The PDK used here is ASAP7 with modified .lib files: the timing, capacitance and power values were changed, while the .lef, .gds and wire RC files are unchanged. All results below are for the modified .lib, and differ from what the original PDK gives.

===== config.mk =====
export PLATFORM = asap7
export DESIGN_NAME = saxil_read_arbiter
export DESIGN_NICKNAME = d
export VERILOG_FILES = /design/src/rtl/saxil_read_arbiter.sv
export SDC_FILE = /design/constraint.sdc
export NUM_CORES = 1
export LEC_CHECK = 0
export BC_NLDM_LIB_FILES = /design/modified/asap7sc7p5t_AO_RVT_FF_nldm_211120.lib /design/modified/asap7sc7p5t_INVBUF_RVT_FF_nldm_220122.lib /design/modified/asap7sc7p5t_OA_RVT_FF_nldm_211120.lib /design/modified/asap7sc7p5t_SIMPLE_RVT_FF_nldm_211120.lib /design/modified/asap7sc7p5t_SEQ_RVT_FF_nldm_220123.lib
export BUFFER_PORTS_ARGS = -buffer_cell BUFx2_ASAP7_75t_R
export CORE_MARGIN = 0.5
export CORE_UTILIZATION = 41
export CORNER = BC
export CTS_CLUSTER_DIAMETER = 50
export CTS_CLUSTER_SIZE = 40
export DETAILED_ROUTE_END_ITERATION = 16
export GPL_ROUTABILITY_DRIVEN = 0
export PLACE_DENSITY_LB_ADDON = 0.15
export SLEW_MARGIN = 40
export SYNTH_ARGS = -nofsm -noshare
export SYNTH_HDL_FRONTEND = slang
export SYNTH_SLANG_ARGS = --single-unit

===== constraint.sdc =====
# times in ps, capacitances in fF
create_clock -name saxil_read_arb_clk -period 348 [get_ports saxil_read_arb_clk]
set_input_delay 52.2 -clock saxil_read_arb_clk [delete_from_list [all_inputs] [get_ports saxil_read_arb_clk]]
set_output_delay 52.2 -clock saxil_read_arb_clk [all_outputs]
set_load 2 [all_outputs]

===== src/rtl/saxil_read_arbiter.sv =====
// Round-robin arbiter sharing one AXI4-Lite slave read port between two masters.
// One transaction is in flight at a time: the winner's AR is latched and replayed
// to the slave, and the slave's R beat is routed back only to the granted master.
module saxil_read_arbiter #(
  parameter int ADDR_WIDTH = 32,
  parameter int DATA_WIDTH = 32
) (
  input  logic                  saxil_read_arb_clk,
  input  logic                  saxil_read_arb_rst_n,
  input  logic                  saxil_read_arb_m0_arvalid,
  output logic                  saxil_read_arb_m0_arready,
  input  logic [ADDR_WIDTH-1:0] saxil_read_arb_m0_araddr,
  input  logic [2:0]            saxil_read_arb_m0_arprot,
  output logic                  saxil_read_arb_m0_rvalid,
  input  logic                  saxil_read_arb_m0_rready,
  output logic [DATA_WIDTH-1:0] saxil_read_arb_m0_rdata,
  output logic [1:0]            saxil_read_arb_m0_rresp,
  input  logic                  saxil_read_arb_m1_arvalid,
  output logic                  saxil_read_arb_m1_arready,
  input  logic [ADDR_WIDTH-1:0] saxil_read_arb_m1_araddr,
  input  logic [2:0]            saxil_read_arb_m1_arprot,
  output logic                  saxil_read_arb_m1_rvalid,
  input  logic                  saxil_read_arb_m1_rready,
  output logic [DATA_WIDTH-1:0] saxil_read_arb_m1_rdata,
  output logic [1:0]            saxil_read_arb_m1_rresp,
  output logic                  saxil_read_arb_s_arvalid,
  input  logic                  saxil_read_arb_s_arready,
  output logic [ADDR_WIDTH-1:0] saxil_read_arb_s_araddr,
  output logic [2:0]            saxil_read_arb_s_arprot,
  input  logic                  saxil_read_arb_s_rvalid,
  output logic                  saxil_read_arb_s_rready,
  input  logic [DATA_WIDTH-1:0] saxil_read_arb_s_rdata,
  input  logic [1:0]            saxil_read_arb_s_rresp,
  output logic                  saxil_read_arb_busy,
  output logic                  saxil_read_arb_grant
);

  typedef enum logic [1:0] {
    IDLE,
    ADDR,
    RESP
  } state_t;

  state_t                state_q, state_d;
  logic                  ptr_q, ptr_d;
  logic                  grant_q, grant_d;
  logic                  s_arvalid_q, s_arvalid_d;
  logic [ADDR_WIDTH-1:0] araddr_q, araddr_d;
  logic [2:0]            arprot_q, arprot_d;
  logic                  req_any;
  logic                  winner;

  // Pick the winner: a lone requester wins outright, a tie goes to the pointer.
  always_comb begin
    req_any = saxil_read_arb_m0_arvalid | saxil_read_arb_m1_arvalid;
    winner  = (saxil_read_arb_m0_arvalid && saxil_read_arb_m1_arvalid) ? ptr_q
                                                                       : saxil_read_arb_m1_arvalid;
  end

  // State, pointer, grant and the replayed slave AR registers.
  always_ff @(posedge saxil_read_arb_clk or negedge saxil_read_arb_rst_n) begin
    if (!saxil_read_arb_rst_n) begin
      state_q     <= IDLE;
      ptr_q       <= 1'b0;
      grant_q     <= 1'b0;
      s_arvalid_q <= 1'b0;
      araddr_q    <= '0;
      arprot_q    <= '0;
    end else begin
      state_q     <= state_d;
      ptr_q       <= ptr_d;
      grant_q     <= grant_d;
      s_arvalid_q <= s_arvalid_d;
      araddr_q    <= araddr_d;
      arprot_q    <= arprot_d;
    end
  end

  // Next-state logic plus the combinational handshakes and R-channel routing.
  always_comb begin
    state_d     = state_q;
    ptr_d       = ptr_q;
    grant_d     = grant_q;
    s_arvalid_d = s_arvalid_q;
    araddr_d    = araddr_q;
    arprot_d    = arprot_q;

    saxil_read_arb_m0_arready = 1'b0;
    saxil_read_arb_m1_arready = 1'b0;
    saxil_read_arb_m0_rvalid  = 1'b0;
    saxil_read_arb_m0_rdata   = '0;
    saxil_read_arb_m0_rresp   = 2'b00;
    saxil_read_arb_m1_rvalid  = 1'b0;
    saxil_read_arb_m1_rdata   = '0;
    saxil_read_arb_m1_rresp   = 2'b00;
    saxil_read_arb_s_rready   = 1'b0;

    case (state_q)
      IDLE: begin
        if (req_any) begin
          saxil_read_arb_m0_arready = ~winner;
          saxil_read_arb_m1_arready = winner;
          state_d     = ADDR;
          grant_d     = winner;
          s_arvalid_d = 1'b1;
          araddr_d    = winner ? saxil_read_arb_m1_araddr : saxil_read_arb_m0_araddr;
          arprot_d    = winner ? saxil_read_arb_m1_arprot : saxil_read_arb_m0_arprot;
        end
      end
      ADDR: begin
        if (saxil_read_arb_s_arready) begin
          s_arvalid_d = 1'b0;
          state_d     = RESP;
        end
      end
      RESP: begin
        if (grant_q) begin
          saxil_read_arb_m1_rvalid = saxil_read_arb_s_rvalid;
          saxil_read_arb_m1_rdata  = saxil_read_arb_s_rdata;
          saxil_read_arb_m1_rresp  = saxil_read_arb_s_rresp;
          saxil_read_arb_s_rready  = saxil_read_arb_m1_rready;
        end else begin
          saxil_read_arb_m0_rvalid = saxil_read_arb_s_rvalid;
          saxil_read_arb_m0_rdata  = saxil_read_arb_s_rdata;
          saxil_read_arb_m0_rresp  = saxil_read_arb_s_rresp;
          saxil_read_arb_s_rready  = saxil_read_arb_m0_rready;
        end
        if (saxil_read_arb_s_rvalid && saxil_read_arb_s_rready) begin
          state_d = IDLE;
          ptr_d   = ~grant_q;
        end
      end
      default: begin
        state_d = IDLE;
      end
    endcase
  end

  assign saxil_read_arb_s_arvalid = s_arvalid_q;
  assign saxil_read_arb_s_araddr  = araddr_q;
  assign saxil_read_arb_s_arprot  = arprot_q;
  assign saxil_read_arb_busy      = (state_q != IDLE);
  assign saxil_read_arb_grant     = grant_q;

endmodule


===== asap7_excerpts/config.mk =====
# Some lines of asap7/config.mk
# A value set with ?= is a default, which the design's own settings replace.
export DONT_USE_CELLS          = *x1p*_ASAP7* *xp*_ASAP7*
export DONT_USE_CELLS          += SDF* ICG*
export IO_PLACER_H             ?= M4
export IO_PLACER_V             ?= M5
export PLACE_DENSITY ?= 0.60
export MIN_ROUTING_LAYER       ?= M2
export MIN_CLK_ROUTING_LAYER   ?= M4
export MAX_ROUTING_LAYER       ?= M7

===== asap7_excerpts/tech.lef =====
# Some lines of asap7/lef/asap7_tech_1x_201209.lef
LAYER M2
  TYPE ROUTING ;
  DIRECTION HORIZONTAL ;
  WIDTH 0.018 ;
  PITCH 0.045 0.036 ;
END M2
LAYER M3
  TYPE ROUTING ;
  DIRECTION VERTICAL ;
  PITCH 0.036 ;
  WIDTH 0.018 ;
END M3
LAYER M4
  TYPE ROUTING ;
  DIRECTION HORIZONTAL ;
  PITCH 0.048 ;
  WIDTH 0.024 ;
END M4
LAYER M5
  TYPE ROUTING ;
  DIRECTION VERTICAL ;
  PITCH 0.048 ;
  WIDTH 0.024 ;
END M5
LAYER M6
  TYPE ROUTING ;
  DIRECTION HORIZONTAL ;
  PITCH 0.064 ;
  WIDTH 0.032 ;
END M6
LAYER M7
  TYPE ROUTING ;
  DIRECTION VERTICAL ;
  PITCH 0.064 ;
  WIDTH 0.032 ;
  TYPE ROUTING ;
  DIRECTION VERTICAL ;
END M7
# Some lines of asap7/lef/asap7sc7p5t_28_R_1x_220121a.lef
SITE asap7sc7p5t
  CLASS CORE ;
  SIZE 0.054 BY 0.270 ;
END asap7sc7p5t

===== asap7_excerpts/setRC.tcl =====
# Some lines of asap7/setRC.tcl
# Resistance in kohm and capacitance in fF, per um of wire. Final timing uses extracted values instead.
set_layer_rc -layer M2 -resistance 4.62311E-02 -capacitance 1.84542E-01
set_layer_rc -layer M3 -resistance 3.63251E-02 -capacitance 1.53955E-01
set_layer_rc -layer M4 -resistance 2.03083E-02 -capacitance 1.89434E-01
set_layer_rc -layer M5 -resistance 1.93005E-02 -capacitance 1.71593E-01
set_layer_rc -layer M6 -resistance 1.18619E-02 -capacitance 1.76146E-01
set_layer_rc -layer M7 -resistance 1.25311E-02 -capacitance 1.47030E-01
set_wire_rc -signal -resistance 3.23151E-02 -capacitance 1.73323E-01
set_wire_rc -clock -resistance 5.13971E-02 -capacitance 1.44549E-01

===== asap7_excerpts/modified/cells.lib =====
/* Modified .lib (not the original ASAP7 values) */
/* An excerpt, not the whole library; the values are the modified ones that the flow read. It holds,
   for a selection of cell families, the type with the most total area after synthesis (run 1). Some
   cells of the worst setup path after synthesis (run 1) are included. Some of that path's arcs have
   their delay table, with only the index points near the path's slews and loads. Further tables are
   examples, with their first few index points only. All files have the units and conditions of the
   first. Everything else is left out. */
/* /design/modified/asap7sc7p5t_AO_RVT_FF_nldm_211120.lib (modified) */
library (asap7sc7p5t_AO_RVT_FF_nldm_211120) {
  delay_model : table_lookup;
  capacitive_load_unit (1,ff);
  leakage_power_unit : "1pW";
  time_unit : "1ps";
  voltage_unit : "1V";
  nom_voltage : 0.77;
  lu_table_template (delay_template_7x7_x1) {
    variable_1 : input_net_transition;
    variable_2 : total_output_net_capacitance;
  }
  power_lut_template (power_template_7x7_x1) {
    variable_1 : input_transition_time;
    variable_2 : total_output_net_capacitance;
  }
  cell (AO221x2_ASAP7_75t_R) {
    area : 0.16038;
    leakage_power () {
      value : 47.5653;
    }
    pin (Y) {
      direction : output;
      function : "(A1 * A2) + (B1 * B2) + (C)";
      timing () {
        related_pin : "A1";
        timing_sense : positive_unate;
        timing_type : combinational;
        cell_rise (delay_template_7x7_x1) {
          index_1 ("5, 10");
          index_2 ("1.44, 2.88, 5.76");
          values ( \
            "25.761, 28.8975, 34.0934", \
            "27.2279, 30.3628, 35.5346" \
          );
        }
      }
      internal_power () {
        related_pin : "C";
        when : "(!A1 * !A2 * !B1 * !B2)";
        rise_power (power_template_7x7_x1) {
          index_1 ("5, 10, 20");
          index_2 ("1.44, 2.88, 5.76");
          values ( \
            "0.292124, 0.303276, 0.317192", \
            "0.286181, 0.296293, 0.310299", \
            "0.279432, 0.287561, 0.293946" \
          );
        }
      }
    }
    pin (A1) {
      direction : input;
      capacitance : 0.47155;
    }
    pin (A2) {
      direction : input;
      capacitance : 0.440486;
    }
    pin (B1) {
      direction : input;
      capacitance : 0.513566;
    }
    pin (B2) {
      direction : input;
      capacitance : 0.483418;
    }
    pin (C) {
      direction : input;
      capacitance : 0.480598;
    }
  }
}
/* /design/modified/asap7sc7p5t_INVBUF_RVT_FF_nldm_220122.lib (modified) */
library (asap7sc7p5t_INVBUF_RVT_FF_nldm_211120) {
  lu_table_template (delay_template_7x7_x1) {
    variable_1 : input_net_transition;
    variable_2 : total_output_net_capacitance;
  }
  cell (BUFx2_ASAP7_75t_R) {
    area : 0.0729;
    leakage_power () {
      value : 49.5778;
    }
    pin (Y) {
      direction : output;
      function : "A";
      timing () {
        related_pin : "A";
        timing_sense : positive_unate;
        timing_type : combinational;
        cell_rise (delay_template_7x7_x1) {
          index_1 ("10, 20");
          index_2 ("5.76, 11.52, 23.04");
          values ( \
            "16.2127, 22.2644, 34.1599", \
            "18.3249, 24.3757, 36.2797" \
          );
        }
      }
    }
    pin (A) {
      direction : input;
      capacitance : 0.496256;
    }
  }
  cell (INVx1_ASAP7_75t_R) {
    area : 0.04374;
    leakage_power () {
      value : 12.7203;
    }
    pin (Y) {
      direction : output;
      function : "!A";
      timing () {
        related_pin : "A";
        timing_sense : negative_unate;
        timing_type : combinational;
        cell_rise (delay_template_7x7_x1) {
          index_1 ("5, 10, 20");
          index_2 ("0.72, 1.44, 2.88");
          values ( \
            "3.65512, 5.04493, 7.76641", \
            "4.69528, 6.22841, 8.93762", \
            "6.1673, 8.20377, 11.4128" \
          );
        }
      }
    }
    pin (A) {
      direction : input;
      capacitance : 0.629019;
    }
  }
}
/* /design/modified/asap7sc7p5t_OA_RVT_FF_nldm_211120.lib (modified) */
library (asap7sc7p5t_OA_RVT_FF_nldm_211120) {
  lu_table_template (delay_template_7x7_x1) {
    variable_1 : input_net_transition;
    variable_2 : total_output_net_capacitance;
  }
  cell (OA211x2_ASAP7_75t_R) {
    area : 0.11664;
    leakage_power () {
      value : 56.0337;
    }
    pin (Y) {
      direction : output;
      function : "(A1 * B * C) + (A2 * B * C)";
      timing () {
        related_pin : "A1";
        timing_sense : positive_unate;
        timing_type : combinational;
        cell_rise (delay_template_7x7_x1) {
          index_1 ("5, 10");
          index_2 ("1.44, 2.88, 5.76");
          values ( \
            "13.9385, 16.0153, 19.4455", \
            "14.9607, 16.9686, 20.4152" \
          );
        }
      }
    }
    pin (A1) {
      direction : input;
      capacitance : 0.557401;
    }
    pin (A2) {
      direction : input;
      capacitance : 0.587532;
    }
    pin (B) {
      direction : input;
      capacitance : 0.450128;
    }
    pin (C) {
      direction : input;
      capacitance : 0.460679;
    }
  }
}
/* /design/modified/asap7sc7p5t_SIMPLE_RVT_FF_nldm_211120.lib (modified) */
library (asap7sc7p5t_SIMPLE_RVT_FF_nldm_250407) {
  lu_table_template (delay_template_7x7) {
    variable_1 : input_net_transition;
    variable_2 : total_output_net_capacitance;
  }
  power_lut_template (power_template_7x7) {
    variable_1 : input_transition_time;
    variable_2 : total_output_net_capacitance;
  }
  cell (AND3x1_ASAP7_75t_R) {
    area : 0.08748;
    cell_leakage_power : 27.0826;
    leakage_power () {
      value : 27.0826;
    }
    pin (Y) {
      direction : output;
      function : "(A * B * C)";
      timing () {
        related_pin : "A";
        timing_sense : positive_unate;
        timing_type : combinational;
        cell_rise (delay_template_7x7) {
          index_1 ("10, 20, 40, 80");
          index_2 ("1.44, 2.88");
          values ( \
            "13.7339, 16.7996", \
            "15.4917, 18.567", \
            "17.8648, 21.0194", \
            "21.2193, 24.3406" \
          );
        }
      }
      internal_power () {
        related_pin : "C";
        rise_power (power_template_7x7) {
          index_1 ("5, 10");
          index_2 ("0.72, 1.44, 2.88");
          values ( \
            "0.662689, 0.680685, 0.702402", \
            "0.643148, 0.66095, 0.682735" \
          );
        }
      }
    }
    pin (A) {
      direction : input;
      capacitance : 0.829719;
    }
    pin (B) {
      direction : input;
      capacitance : 0.777808;
    }
    pin (C) {
      direction : input;
      capacitance : 0.81968;
    }
  }
  cell (NAND2x1_ASAP7_75t_R) {
    area : 0.08748;
    cell_leakage_power : 35.7812;
    leakage_power () {
      value : 35.7812;
    }
    pin (Y) {
      direction : output;
      function : "(!A) + (!B)";
      timing () {
        related_pin : "A";
        timing_sense : negative_unate;
        timing_type : combinational;
        cell_rise (delay_template_7x7) {
          index_1 ("5, 10");
          index_2 ("0.72, 1.44");
          values ( \
            "5.73866, 7.22033", \
            "6.95155, 8.44207" \
          );
        }
      }
    }
    pin (A) {
      direction : input;
      capacitance : 1.07898;
    }
    pin (B) {
      direction : input;
      capacitance : 1.08055;
    }
  }
  cell (NOR2x1_ASAP7_75t_R) {
    area : 0.08748;
    cell_leakage_power : 18.3492;
    leakage_power () {
      value : 18.3492;
    }
    pin (Y) {
      direction : output;
      function : "(!A * !B)";
      timing () {
        related_pin : "A";
        timing_sense : negative_unate;
        timing_type : combinational;
        cell_rise (delay_template_7x7) {
          index_1 ("5, 10");
          index_2 ("0.72, 1.44");
          values ( \
            "5.21697, 6.66946", \
            "6.15405, 7.6529" \
          );
        }
      }
    }
    pin (A) {
      direction : input;
      capacitance : 1.02407;
    }
    pin (B) {
      direction : input;
      capacitance : 1.03794;
    }
  }
  cell (OR3x2_ASAP7_75t_R) {
    area : 0.10206;
    cell_leakage_power : 70.6966;
    leakage_power () {
      value : 70.6966;
    }
    pin (Y) {
      direction : output;
      function : "(A) + (B) + (C)";
      timing () {
        related_pin : "A";
        timing_sense : positive_unate;
        timing_type : combinational;
        cell_rise (delay_template_7x7) {
          index_1 ("5, 10, 20");
          index_2 ("1.44, 2.88, 5.76");
          values ( \
            "10.8768, 12.9759, 16.7628", \
            "12.3205, 14.4173, 18.213", \
            "14.6311, 16.7578, 20.5696" \
          );
        }
      }
    }
    pin (A) {
      direction : input;
      capacitance : 0.569477;
    }
    pin (B) {
      direction : input;
      capacitance : 0.533427;
    }
    pin (C) {
      direction : input;
      capacitance : 0.559765;
    }
  }
  cell (TIEHIx1_ASAP7_75t_R) {
    area : 0.04374;
    cell_leakage_power : 0.475665;
    leakage_power () {
      value : 0.475665;
    }
    pin (H) {
      direction : output;
      function : "1";
    }
  }
}
/* /design/modified/asap7sc7p5t_SEQ_RVT_FF_nldm_220123.lib (modified) */
library (asap7sc7p5t_SEQ_RVT_FF_nldm_220123) {
  lu_table_template (delay_template_7x7) {
    variable_1 : input_net_transition;
    variable_2 : total_output_net_capacitance;
  }
  power_lut_template (passive_power_template_7x1) {
    variable_1 : input_transition_time;
  }
  cell (DFFASRHQNx1_ASAP7_75t_R) {
    area : 0.37908;
    leakage_power () {
      value : 68.6416;
    }
    pin (QN) {
      direction : output;
      function : "IQN";
      timing () {
        related_pin : "CLK";
        timing_sense : non_unate;
        timing_type : rising_edge;
        cell_fall (delay_template_7x7) {
          index_1 ("5, 10");
          index_2 ("0.72, 1.44, 2.88");
          values ( \
            "37.6181, 41.6539, 48.1593", \
            "39.1962, 43.2372, 49.7433" \
          );
        }
      }
    }
    pin (CLK) {
      direction : input;
      capacitance : 0.493089;
      internal_power () {
        when : "(!D * !RESETN * !SETN * !QN)";
        rise_power (passive_power_template_7x1) {
          index_1 ("5, 10");
          values ( \
            "0.58203, 0.573608" \
          );
        }
      }
    }
    pin (D) {
      direction : input;
      capacitance : 0.61096;
    }
    pin (RESETN) {
      direction : input;
      capacitance : 0.786851;
    }
    pin (SETN) {
      direction : input;
      capacitance : 1.14117;
    }
    ff (IQN,IQNN) {
      clear : "!SETN";
      clocked_on : "CLK";
      next_state : "!D";
      preset : "!RESETN";
    }
  }
}

Results with the modified .lib:
# The excerpt's cells in the synthesized netlist (run 1)
[synth_cells_by_type]
columns = ["lib_cell", "count", "total_area_um2"]
rows = [
  ["DFFASRHQNx1", 40, 15.163],
  ["AND3x1", 71, 6.211],
  ["AO221x2", 35, 5.613],
  ["NOR2x1", 35, 3.062],
  ["INVx1", 41, 1.793],
  ["BUFx2", 20, 1.458],
  ["NAND2x1", 2, 0.175],
  ["OA211x2", 1, 0.117],
  ["OR3x2", 1, 0.102],
  ["TIEHIx1", 1, 0.044],
  ["other types (12)", 22, 2.289],
  ["total", 269, 36.027],
]

# Slew, load and delay along the worst setup path after synthesis (run 1)
# OpenSTA, ideal clock, no wires.
[synth_launch]
path_type = "reg-to-output"
launch_clk_at_ps = 0.0
[synth_path_arcs]
columns = ["lib_cell", "pins", "edge_in_out", "input_slew_ps", "load_fF", "arc_delay_ps", "t_out_ps"]
rows = [
  ["DFFASRHQNx1", "CLK->QN", "rise->fall", 0.0, 0.50, 34.8, 34.8],
  ["BUFx2", "A->Y", "fall->fall", 13.3, 6.97, 18.3, 53.1],
  ["INVx1", "A->Y", "fall->rise", 15.8, 1.89, 8.3, 61.4],
  ["BUFx2", "A->Y", "rise->rise", 10.8, 7.02, 17.7, 79.1],
  ["BUFx2", "A->Y", "rise->rise", 18.5, 9.46, 21.9, 101.0],
  ["AND3x1", "A->Y", "rise->rise", 24.1, 2.00, 17.2, 118.2],
]
[synth_path_end]
t_arrival_ps = 118.2
required_ps = 295.8
path_slack_ps = 177.6

Results with the modified .lib:
==> results.sh, run 1 <==
export IMPL_start_util=0.423
export IMPL_boundaryPins=223
export IMPL_clkSinkCount=40
export IMPL_synth_cells=269
export IMPL_num_vias=3661
export IMPL_drt_vias_per_instance=6.30
export IMPL_ctsHoldBuffers=0
export IMPL_drc=0
export IMPL_cp_data_arrival_time_ps=205
export IMPL_vdd_ir_drop_worst_mv=6.27
export IMPL_cts_resized=0
export IMPL_synth_distinct_cells=22
export IMPL_r2r_slack_ps=147
export IMPL_fmax_mhz=3890
export IMPL_diodes=0
export IMPL_synth_xor_area_share=0
export IMPL_async_flop_share=1.00
export IMPL_worst_pin_slew_ps=164
export IMPL_fillCellCount=506
export IMPL_cts_root_buf="BUFx2"
export IMPL_synth_comb_area_leader="simple AND/OR/NAND/NOR gates"
export IMPL_grt_usage=0.108
export IMPL_design_area_sq_um=54.6
export IMPL_slew_viol_final=0
export IMPL_post_route_period_util=0.740
export IMPL_cap_violations=0
export IMPL_post_cts_setup_buffers=0
export IMPL_fin_nets=624
export IMPL_worstPathRequired_ps=296
export IMPL_routedWlPerCell_microns=1.68
export IMPL_reg2reg_from="state_q[0]$_DFFE_PN0P_"
export IMPL_synth_area_sq_um=36.0
export IMPL_placed_cell_area_sq_um=53.9
export IMPL_dp_hpwl_microns=760
export IMPL_crit_path_start_kind="register"
export IMPL_clock_path_buffers=2
export IMPL_power_leakage_nw=12.6
export IMPL_drt_antenna_violating_nets=0
export IMPL_rsz0062_at_grt="no"
export IMPL_power_density_nw_per_um2=27800
export IMPL_first_pass_iters=4
export IMPL_path_max_fanout=37
export IMPL_outcome="finished, final reports clean"
export IMPL_fin_util=0.640
export IMPL_grt_pass1_vias=3589
export IMPL_clk_latency_ps=29
export IMPL_grt_ovfl_total=0
export IMPL_critPathKind="register to primary output"
export IMPL_numCtsBuffers=5
export IMPL_cp_startpoint="saxil_read_arb_grant$_DFFE_PN0P_"
export IMPL_finClkSkew_ps=2.63
export IMPL_cts_tree="built"
export IMPL_routed_wl_microns=978
export IMPL_synth_simple_gate_area_frac=0.284
export IMPL_pre_cts_ws_ps=122
export IMPL_path_clk_slew_ps=23
export IMPL_yosysTopAreaCell="DFFASRHQNx1"
export IMPL_ys_ff_latch=40
export IMPL_area_growth_pct=51.6
export IMPL_core_area_sq_um=85.3
export IMPL_yosys_area_top_type_share=0.421
export IMPL_die_h_microns=10.4
export IMPL_synth_flop_cell="DFFASRHQNx1"
export IMPL_worstHoldPathType="input port to async pin"
export IMPL_die_area_sq_um=108
export IMPL_final_hold_viol_count=0
export IMPL_rr_endpoint="saxil_read_arb_s_araddr[21]$_DFFE_PN0P_"
export IMPL_synth_commonest_cells="AND3x1, INVx1, DFFASRHQNx1"
export IMPL_ys_warn_count=1
export IMPL_endpoint_kind="primary output"
export IMPL_yosysSeqAreaShare=0.421
export IMPL_grt_max_degree=75
export IMPL_portBuffers=222
export IMPL_finalSetupViolCount=0
export IMPL_power_total_w=0.00152
export IMPL_drive_gt1_frac=0.538
export IMPL_setup_slack_ps=90.6
export IMPL_std_cell_rows=34
export IMPL_drtIter0Drc=104
export IMPL_grt_pass1_wl_microns=1540
export IMPL_netlist_top_cells_area="DFFASRHQNx1, AND3x1, AO221x2, NOR2x1, INVx1"
export IMPL_synth_fa_ha_area_frac=0
export IMPL_die_width_microns=10.4
export IMPL_avgSynthCellArea_sq_um=0.134
export IMPL_relSlewSlack=0.489
export IMPL_finalCriticalPeriod_ps=257
export IMPL_post_synth_top_count_cell="AND3x1"
export IMPL_cts_max_level=2
export IMPL_synth_compound_area_frac=0.180
export IMPL_worst_r2r_cell_count=5
export IMPL_setup_tns_final_ps=0
through the flow:
stage | std cells | hold WS [ps]
after CTS | 581 | 30.1
after global routing | 581 | 27.5
after global placement | 573 | 37.0
final | 581 | 26.6
after detailed placement | 573 | 37.8
after floorplan | 308 | 34.8
worst max-delay path, stage by stage (launching register included):
cell,delay [ps]
DFFASRHQNx1,42
BUFx3,23
INVx1,43
BUFx3,31
AND3x1,16
BUFx2,11
layout by cell type, fill, tap and decap left out:
master and instances:
AO221x2 35, AOI211x1 1, INVx3 1, OR3x2 1, INVx4 1, NAND2x1 2
AOI21x1 1, INVx5 1, OA21x2 1, INVx1 41, AO21x1 3, BUFx4f 1
AND2x4 1, OA211x2 1, AND2x2 3, AND3x1 71, BUFx3 3, BUFx2 227
DFFASRHQNx1 40, NAND3x1 1, OAI21x1 1, TIEHIx1 40, NOR2x1 35, AND4x1 1
area by class of cell:
| cell class | count | area (sq um) | area share |
|---|---|---|---|
| clock buffers | 6 | 0.481 | 0.00881 |
| clock inverters | 2 | 0.175 | 0.00320 |
| multi-input cells | 158 | 16.7 | 0.306 |
| tie cells | 40 | 1.75 | 0.0320 |
| flip-flops and latches | 40 | 15.2 | 0.278 |
| well taps | 68 | 1.98 | 0.0363 |
| repair buffers | 225 | 16.4 | 0.301 |
| inverters | 42 | 1.88 | 0.0344 |
kinds of logic after synthesis:
| kind of cell | after synthesis |
|---|---|
| and+or+nand+nor | 115 |
| other | 1 |
| buffers and inverters | 70 |
| DFF | 40 |
| AOI/OAI and AO/OA | 43 |
worst max path at each step:
| stage | end | depth (start not counted) |
|---|---|---|
| after floorplan | saxil_read_arb_m1_rdata[10] | 5 |
| after global placement | saxil_read_arb_s_rready | 5 |
| after detailed placement | saxil_read_arb_s_rready | 5 |
| after CTS | saxil_read_arb_m1_rdata[4] | 5 |
| after global routing | saxil_read_arb_m1_rdata[19] | 5 |
| final | saxil_read_arb_m1_rdata[4] | 5 |
metal layers:
| layer | share of wire | wire length (microns) | up-vias | global-route usage |
|---|---|---|---|---|
| M7 | 0 | 0 | - | 0 |
| M6 | 0 | 0 | 2 | 0 |
| M5 | 0.10 | 99 | 4 | 0.0684 |
| M4 | 0.16 | 154 | 130 | 0.0704 |
| M3 | 0.43 | 423 | 354 | 0.189 |
| M2 | 0.31 | 300 | 1800 | 0.209 |
| M1 | - | - | 1371 | - |
where the power goes:
group          total, W  switching (W)  internal [W]
clock          0.000101      0.0000586     0.0000422
sequential     0.000575      0.0000608      0.000514
combinational  0.000841       0.000371      0.000470
total           0.00152       0.000490       0.00103
sequential cells by signal (all words and copies together), names as in the netlist:
| register | flops |
|---|---|
| state_q | 2 |
| saxil_read_arb_s_arvalid | 1 |
| saxil_read_arb_s_arprot | 3 |
| saxil_read_arb_s_araddr | 32 |
| ptr_q | 1 |
| saxil_read_arb_grant | 1 |
Power figures use the tool's default switching activity.
==> run 2: changes to the inputs <==
--- a/config.mk
+++ b/config.mk
@@ -8,7 +8,7 @@
 export BC_NLDM_LIB_FILES = /design/modified/asap7sc7p5t_AO_RVT_FF_nldm_211120.lib /design/modified/asap7sc7p5t_INVBUF_RVT_FF_nldm_220122.lib /design/modified/asap7sc7p5t_OA_RVT_FF_nldm_211120.lib /design/modified/asap7sc7p5t_SIMPLE_RVT_FF_nldm_211120.lib /design/modified/asap7sc7p5t_SEQ_RVT_FF_nldm_220123.lib
 export BUFFER_PORTS_ARGS = -buffer_cell BUFx2_ASAP7_75t_R
 export CORE_MARGIN = 0.5
-export CORE_UTILIZATION = 41
+export CORE_UTILIZATION = 38
 export CORNER = BC
 export CTS_CLUSTER_DIAMETER = 50
 export CTS_CLUSTER_SIZE = 40
==> constraint.sdc (replaced) <==
# times in ps, capacitances in fF
create_clock -name saxil_read_arb_clk -period 220 [get_ports saxil_read_arb_clk]
set_input_delay 33 -clock saxil_read_arb_clk [delete_from_list [all_inputs] [get_ports saxil_read_arb_clk]]
set_output_delay 33 -clock saxil_read_arb_clk [all_outputs]
set_load 2 [all_outputs]
Results with the modified .lib:
==> run 2 against run 1 <==
The run now ends with setup timing unresolved; total power increased by 60%; first-iteration DRC count rose by 12%; routed wire length increased by 1.3%.
==> results.sh, run 2 (synthesized netlist as in run 1, its figures left out) <==
export IMPL_path_max_fanout=74
export IMPL_routedWlPerCell_microns=1.69
export IMPL_seq_area_sq_um=15.2
export IMPL_fmax_mhz=4510
export IMPL_violations="setup timing"
export IMPL_clk_latency_ps=29
export IMPL_core_area_sq_um=91.3
export IMPL_pre_cts_ws_ps=56.4
export IMPL_path_clk_slew_ps=22
export IMPL_rr_endpoint="ptr_q$_DFFE_PN0P_"
export IMPL_boundaryPins=223
export IMPL_grt_pass1_vias=3548
export IMPL_cts_root_buf="BUFx2"
export IMPL_power_density_nw_per_um2=43900
export IMPL_final_cell_mix="BUFx2, AND3x1, INVx1"
export IMPL_grt_max_degree=75
export IMPL_worst_pin_slew_ps=136
export IMPL_layout_commonest_cell="BUFx2"
export IMPL_portBuffers=222
export IMPL_area_growth_pct=53.3
export IMPL_design_area_sq_um=55.2
export IMPL_grt_pass1_wl_microns=1510
export IMPL_final_hold_viol_count=0
export IMPL_die_width_microns=10.7
export IMPL_endpoint_kind="primary output"
export IMPL_drt_antenna_violating_nets=0
export IMPL_drive_gt1_frac=0.542
export IMPL_stdcell_count=588
export IMPL_placed_cell_area_sq_um=54.6
export IMPL_cp_startpoint="state_q[1]$_DFFE_PN0P_"
export IMPL_grt_ovfl_total=0
export IMPL_std_cell_rows=35
export IMPL_drc=0
export IMPL_rsz0062_at_grt="no"
export IMPL_setup_tns_final_ps=-17.4
export IMPL_first_pass_iters=4
export IMPL_largest_register_ffs=32
export IMPL_worstHoldPathType="input port to async pin"
export IMPL_post_cts_setup_buffers=0
export IMPL_fillCellCount=539
export IMPL_drtIter0Drc=116
export IMPL_worst_r2r_cell_count=5
export IMPL_clock_path_buffers=2
export IMPL_start_util=0.394
export IMPL_critPathKind="register to primary output"
export IMPL_place_inst=580
export IMPL_diodes=0
export IMPL_power_leakage_nw=12.8
export IMPL_slew_viol_final=0
export IMPL_drt_vias_per_instance=6.30
export IMPL_endpoint="saxil_read_arb_s_rready"
export IMPL_relSlewSlack=0.574
export IMPL_num_vias=3706
export IMPL_vdd_ir_drop_worst_mv=11.7
export IMPL_numCtsBuffers=5
export IMPL_cts_max_level=2
export IMPL_finalSetupViolCount=15
export IMPL_multi_input_area_sq_um=16.7
export IMPL_finClkSkew_ps=3.32
export IMPL_die_area_sq_um=115
export IMPL_grt_usage=0.102
export IMPL_setup_slack_ps=-1.96
export IMPL_clkSinkCount=40
export IMPL_power_total_w=0.00242
export IMPL_reg2reg_from="state_q[1]$_DFFE_PN0P_"
export IMPL_die_h_microns=10.7
export IMPL_cp_data_arrival_time_ps=189
export IMPL_cap_violations=0
export IMPL_dp_hpwl_microns=778
export IMPL_worstPathRequired_ps=187
export IMPL_crit_path_start_kind="register"
export IMPL_cts_resized=0
export IMPL_ctsHoldBuffers=0
export IMPL_fin_nets=629
export IMPL_cts_tree="built"
export IMPL_routed_wl_microns=991
export IMPL_finalCriticalPeriod_ps=222
export IMPL_outcome="finished with violations"
export IMPL_r2r_slack_ps=53
export IMPL_post_route_period_util=1.01
## run 2: changes by cell type in the layout (fill, tap and decap cells not counted)
cell,before,now
BUFx3,3,6
BUFx6f,0,2
## run 2: metrics by stage
stage / util / hold WS (ps)
after global placement: 0.597 / 36.8
after floorplan: - / 15.6
after global routing: 0.604 / 10.7
final: 0.604 / 10.1
after detailed placement: 0.597 / 37.5
after CTS: 0.604 / 11.1
## run 2: per-layer routing
metal / wire length [microns] / GRT usage
M5: 102 / 0.0562
M7: 0 / 0
M2: 305 / 0.206
M6: 0 / 0
M3: 426 / 0.185
M4: 156 / 0.0603
## run 2: worst min-delay path by stage
stage | startpoint | to | slack (ps)
finish | saxil_read_arb_rst_n | saxil_read_arb_s_araddr[6]$_DFFE_PN0P_ | 10
global route | saxil_read_arb_s_arready | state_q[0]$_DFFE_PN0P_ | 11
CTS | saxil_read_arb_s_arready | state_q[0]$_DFFE_PN0P_ | 11
detailed placement | saxil_read_arb_s_arvalid$_DFFE_PN0P_ | saxil_read_arb_s_arvalid$_DFFE_PN0P_ | 37
global placement | saxil_read_arb_s_arvalid$_DFFE_PN0P_ | saxil_read_arb_s_arvalid$_DFFE_PN0P_ | 37
floorplan | saxil_read_arb_rst_n | ptr_q$_DFFE_PN0P_ | 16
## run 2: power by group
part / switching [W] / internal (W)
registers: 0.0000967 / 0.000814
clock network: 0.0000913 / 0.0000667
logic: 0.000592 / 0.000764
total: 0.000780 / 0.00164
## run 2: cell type report
| cell class | instances | share of cell area |
|---|---|---|
| Timing Repair Buffer | 230 | 0.308 |
| Tie cell | 40 | 0.0317 |
| Clock buffer | 6 | 0.00871 |
| Sequential cell | 40 | 0.275 |
| Tap cell | 70 | 0.0370 |
| Multi-Input combinational cell | 158 | 0.303 |
| Inverter | 42 | 0.0341 |
| Clock inverter | 2 | 0.00317 |
## run 2: worst max-delay path: stages (launching register included)
cell and delay (ps):
DFFASRHQNx1 54, INVx1 8, AND2x2 11, BUFx6f 12, AND2x2 25, BUFx2 12
==> run 3: changes to the inputs <==
--- a/config.mk
+++ b/config.mk
@@ -8,7 +8,7 @@
 export BC_NLDM_LIB_FILES = /design/modified/asap7sc7p5t_AO_RVT_FF_nldm_211120.lib /design/modified/asap7sc7p5t_INVBUF_RVT_FF_nldm_220122.lib /design/modified/asap7sc7p5t_OA_RVT_FF_nldm_211120.lib /design/modified/asap7sc7p5t_SIMPLE_RVT_FF_nldm_211120.lib /design/modified/asap7sc7p5t_SEQ_RVT_FF_nldm_220123.lib
 export BUFFER_PORTS_ARGS = -buffer_cell BUFx2_ASAP7_75t_R
 export CORE_MARGIN = 0.5
-export CORE_UTILIZATION = 38
+export CORE_UTILIZATION = 27
 export CORNER = BC
 export CTS_CLUSTER_DIAMETER = 50
 export CTS_CLUSTER_SIZE = 40
Results with the modified .lib:
==> run 3 against run 2 <==
The run now ends clean; clock skew shrank 2.3 ps; clock-buffer cell count is the same; fmax grew 5.2%; global-route usage shrank 1.9 points; sequential power grew 0.7%; critical endpoint is now saxil_read_arb_m1_rresp[0]; largest power group unchanged.
==> results.sh, run 3 (synthesized netlist as in run 1, its figures left out) <==
export IMPL_boundaryPins=223
export IMPL_endpoint_kind="primary output"
export IMPL_setup_tns_final_ps=0
export IMPL_fin_nets=630
export IMPL_power_total_w=0.00246
export IMPL_clkSinkCount=40
export IMPL_cts_tree="built"
export IMPL_final_hold_viol_count=0
export IMPL_critPathKind="register to primary output"
export IMPL_crit_chain="INVx1 -> AND2x2 -> BUFx6f -> AND3x1 -> BUFx2"
export IMPL_worstHoldPathType="input port to async pin"
export IMPL_cts_max_level=2
export IMPL_start_util=0.276
export IMPL_clock_path_buffers=2
export IMPL_vdd_ir_drop_worst_mv=9.70
export IMPL_post_route_period_util=0.959
export IMPL_fmax_mhz=4740
export IMPL_worst_pin_slew_ps=120
export IMPL_portBuffers=222
export IMPL_drt_antenna_violating_nets=0
export IMPL_path_max_fanout=28
export IMPL_cap_violations=0
export IMPL_grt_pass1_wl_microns=1690
export IMPL_cp_slowest_cell="DFFASRHQNx1"
export IMPL_grt_max_degree=41
export IMPL_finClkSkew_ps=1.03
export IMPL_seq_area_sq_um=15.2
export IMPL_cts_root_buf="BUFx4"
export IMPL_clk_latency_ps=31
export IMPL_dp_hpwl_microns=832
export IMPL_power_density_nw_per_um2=44000
export IMPL_largest_register_ffs=32
export IMPL_max_stage_delay_ps=51
export IMPL_final_cell_mix="BUFx2, AND3x1, INVx1"
export IMPL_drc=0
export IMPL_finalCriticalPeriod_ps=211
export IMPL_routed_wl_microns=1100
export IMPL_power_leakage_nw=13.1
export IMPL_grt_ovfl_total=0
export IMPL_outcome="finished, final reports clean"
export IMPL_worstPathRequired_ps=187
export IMPL_layout_commonest_cell="BUFx2"
export IMPL_cp_data_arrival_time_ps=178
export IMPL_finalSetupViolCount=0
export IMPL_rsz0062_at_grt="no"
export IMPL_relSlewSlack=0.624
export IMPL_routedWlPerCell_microns=1.83
export IMPL_die_h_microns=12.6
export IMPL_area_growth_pct=55.1
export IMPL_fillCellCount=733
export IMPL_crit_path_start_kind="register"
export IMPL_cts_resized=0
export IMPL_ctsHoldBuffers=0
export IMPL_drive_gt1_frac=0.542
export IMPL_diodes=0
export IMPL_slew_viol_final=0
export IMPL_drtIter0Drc=130
export IMPL_num_vias=3737
export IMPL_dr_wl_m4_microns=144
export IMPL_post_cts_setup_buffers=0
export IMPL_first_pass_iters=4
export IMPL_routedLengthm2_microns=379
export IMPL_multi_input_area_sq_um=16.7
export IMPL_grt_pass1_vias=3612
export IMPL_std_cell_rows=42
export IMPL_core_area_sq_um=130
export IMPL_die_area_sq_um=158
export IMPL_dr_wl_m3_microns=481
export IMPL_numCtsBuffers=5
export IMPL_grt_usage=0.0823
export IMPL_drt_vias_per_instance=6.21
export IMPL_die_width_microns=12.6
export IMPL_path_clk_slew_ps=13
run 3: worst paths after layout:
kind | start | end | slack (ps) | cells past startpoint
min reg2reg | saxil_read_arb_s_arvalid$_DFFE_PN0P_ | saxil_read_arb_s_arvalid$_DFFE_PN0P_ | 37 | 1
max | state_q[1]$_DFFE_PN0P_ | saxil_read_arb_m1_rresp[0] | 9 | 5
min in group saxil_read_arb_clk | saxil_read_arb_s_arready | state_q[0]$_DFFE_PN0P_ | 13 | 3
min | saxil_read_arb_rst_n | saxil_read_arb_s_araddr[4]$_DFFE_PN0P_ | 10 | 1
max in group asynchronous | saxil_read_arb_rst_n | saxil_read_arb_s_araddr[21]$_DFFE_PN0P_ | 181 | 1
max reg2reg | state_q[0]$_DFFE_PN0P_ | saxil_read_arb_s_araddr[7]$_DFFE_PN0P_ | 54 | 5
run 3: through the flow:
stage	hold slack, ps	setup WS (ps)	util	std cells	instance area, sq um
after global routing	12.2	2.64	0.428	602	55.9
after floorplan	15.6	66.9	-	308	37.7
after detailed placement	37.6	46.9	0.423	595	55.2
after CTS	12.2	10.9	0.428	602	55.9
final	9.66	9.01	0.428	602	55.9
after global placement	37.1	48.4	0.423	595	55.2
run 3: per-layer routing:
| metal | GRT usage | up-vias |
|---|---|---|
| M7 | 0 | - |
| M6 | 0 | 0 |
| M5 | 0.0465 | 2 |
| M4 | 0.0492 | 142 |
| M3 | 0.147 | 353 |
| M2 | 0.166 | 1858 |
| M1 | - | 1382 |
run 3: cell type report:
cell class	count	share of cell area
timing repair buffer	231	0.309
inverter	42	0.0337
clock buffer	6	0.0104
tap	84	0.0438
clock inverter	1	0.00104
tie	40	0.0313
sequential	40	0.271
multi-input combinational	158	0.299
run 3: critical path: cells and delay by family, from the launching register on:
kind	cells	cell delay, ps
flip-flops	1	51
buffers and inverters	3	42
AND/OR/NAND/NOR	2	45
run 3: power breakdown:
group | switching (W) | internal [W] | leakage (nW) | total [W]
Clock | 0.0000866 | 0.0000844 | 0.254 | 0.000171
Combinational | 0.000600 | 0.000772 | 11.1 | 0.00137
Sequential | 0.0000975 | 0.000818 | 1.66 | 0.000916
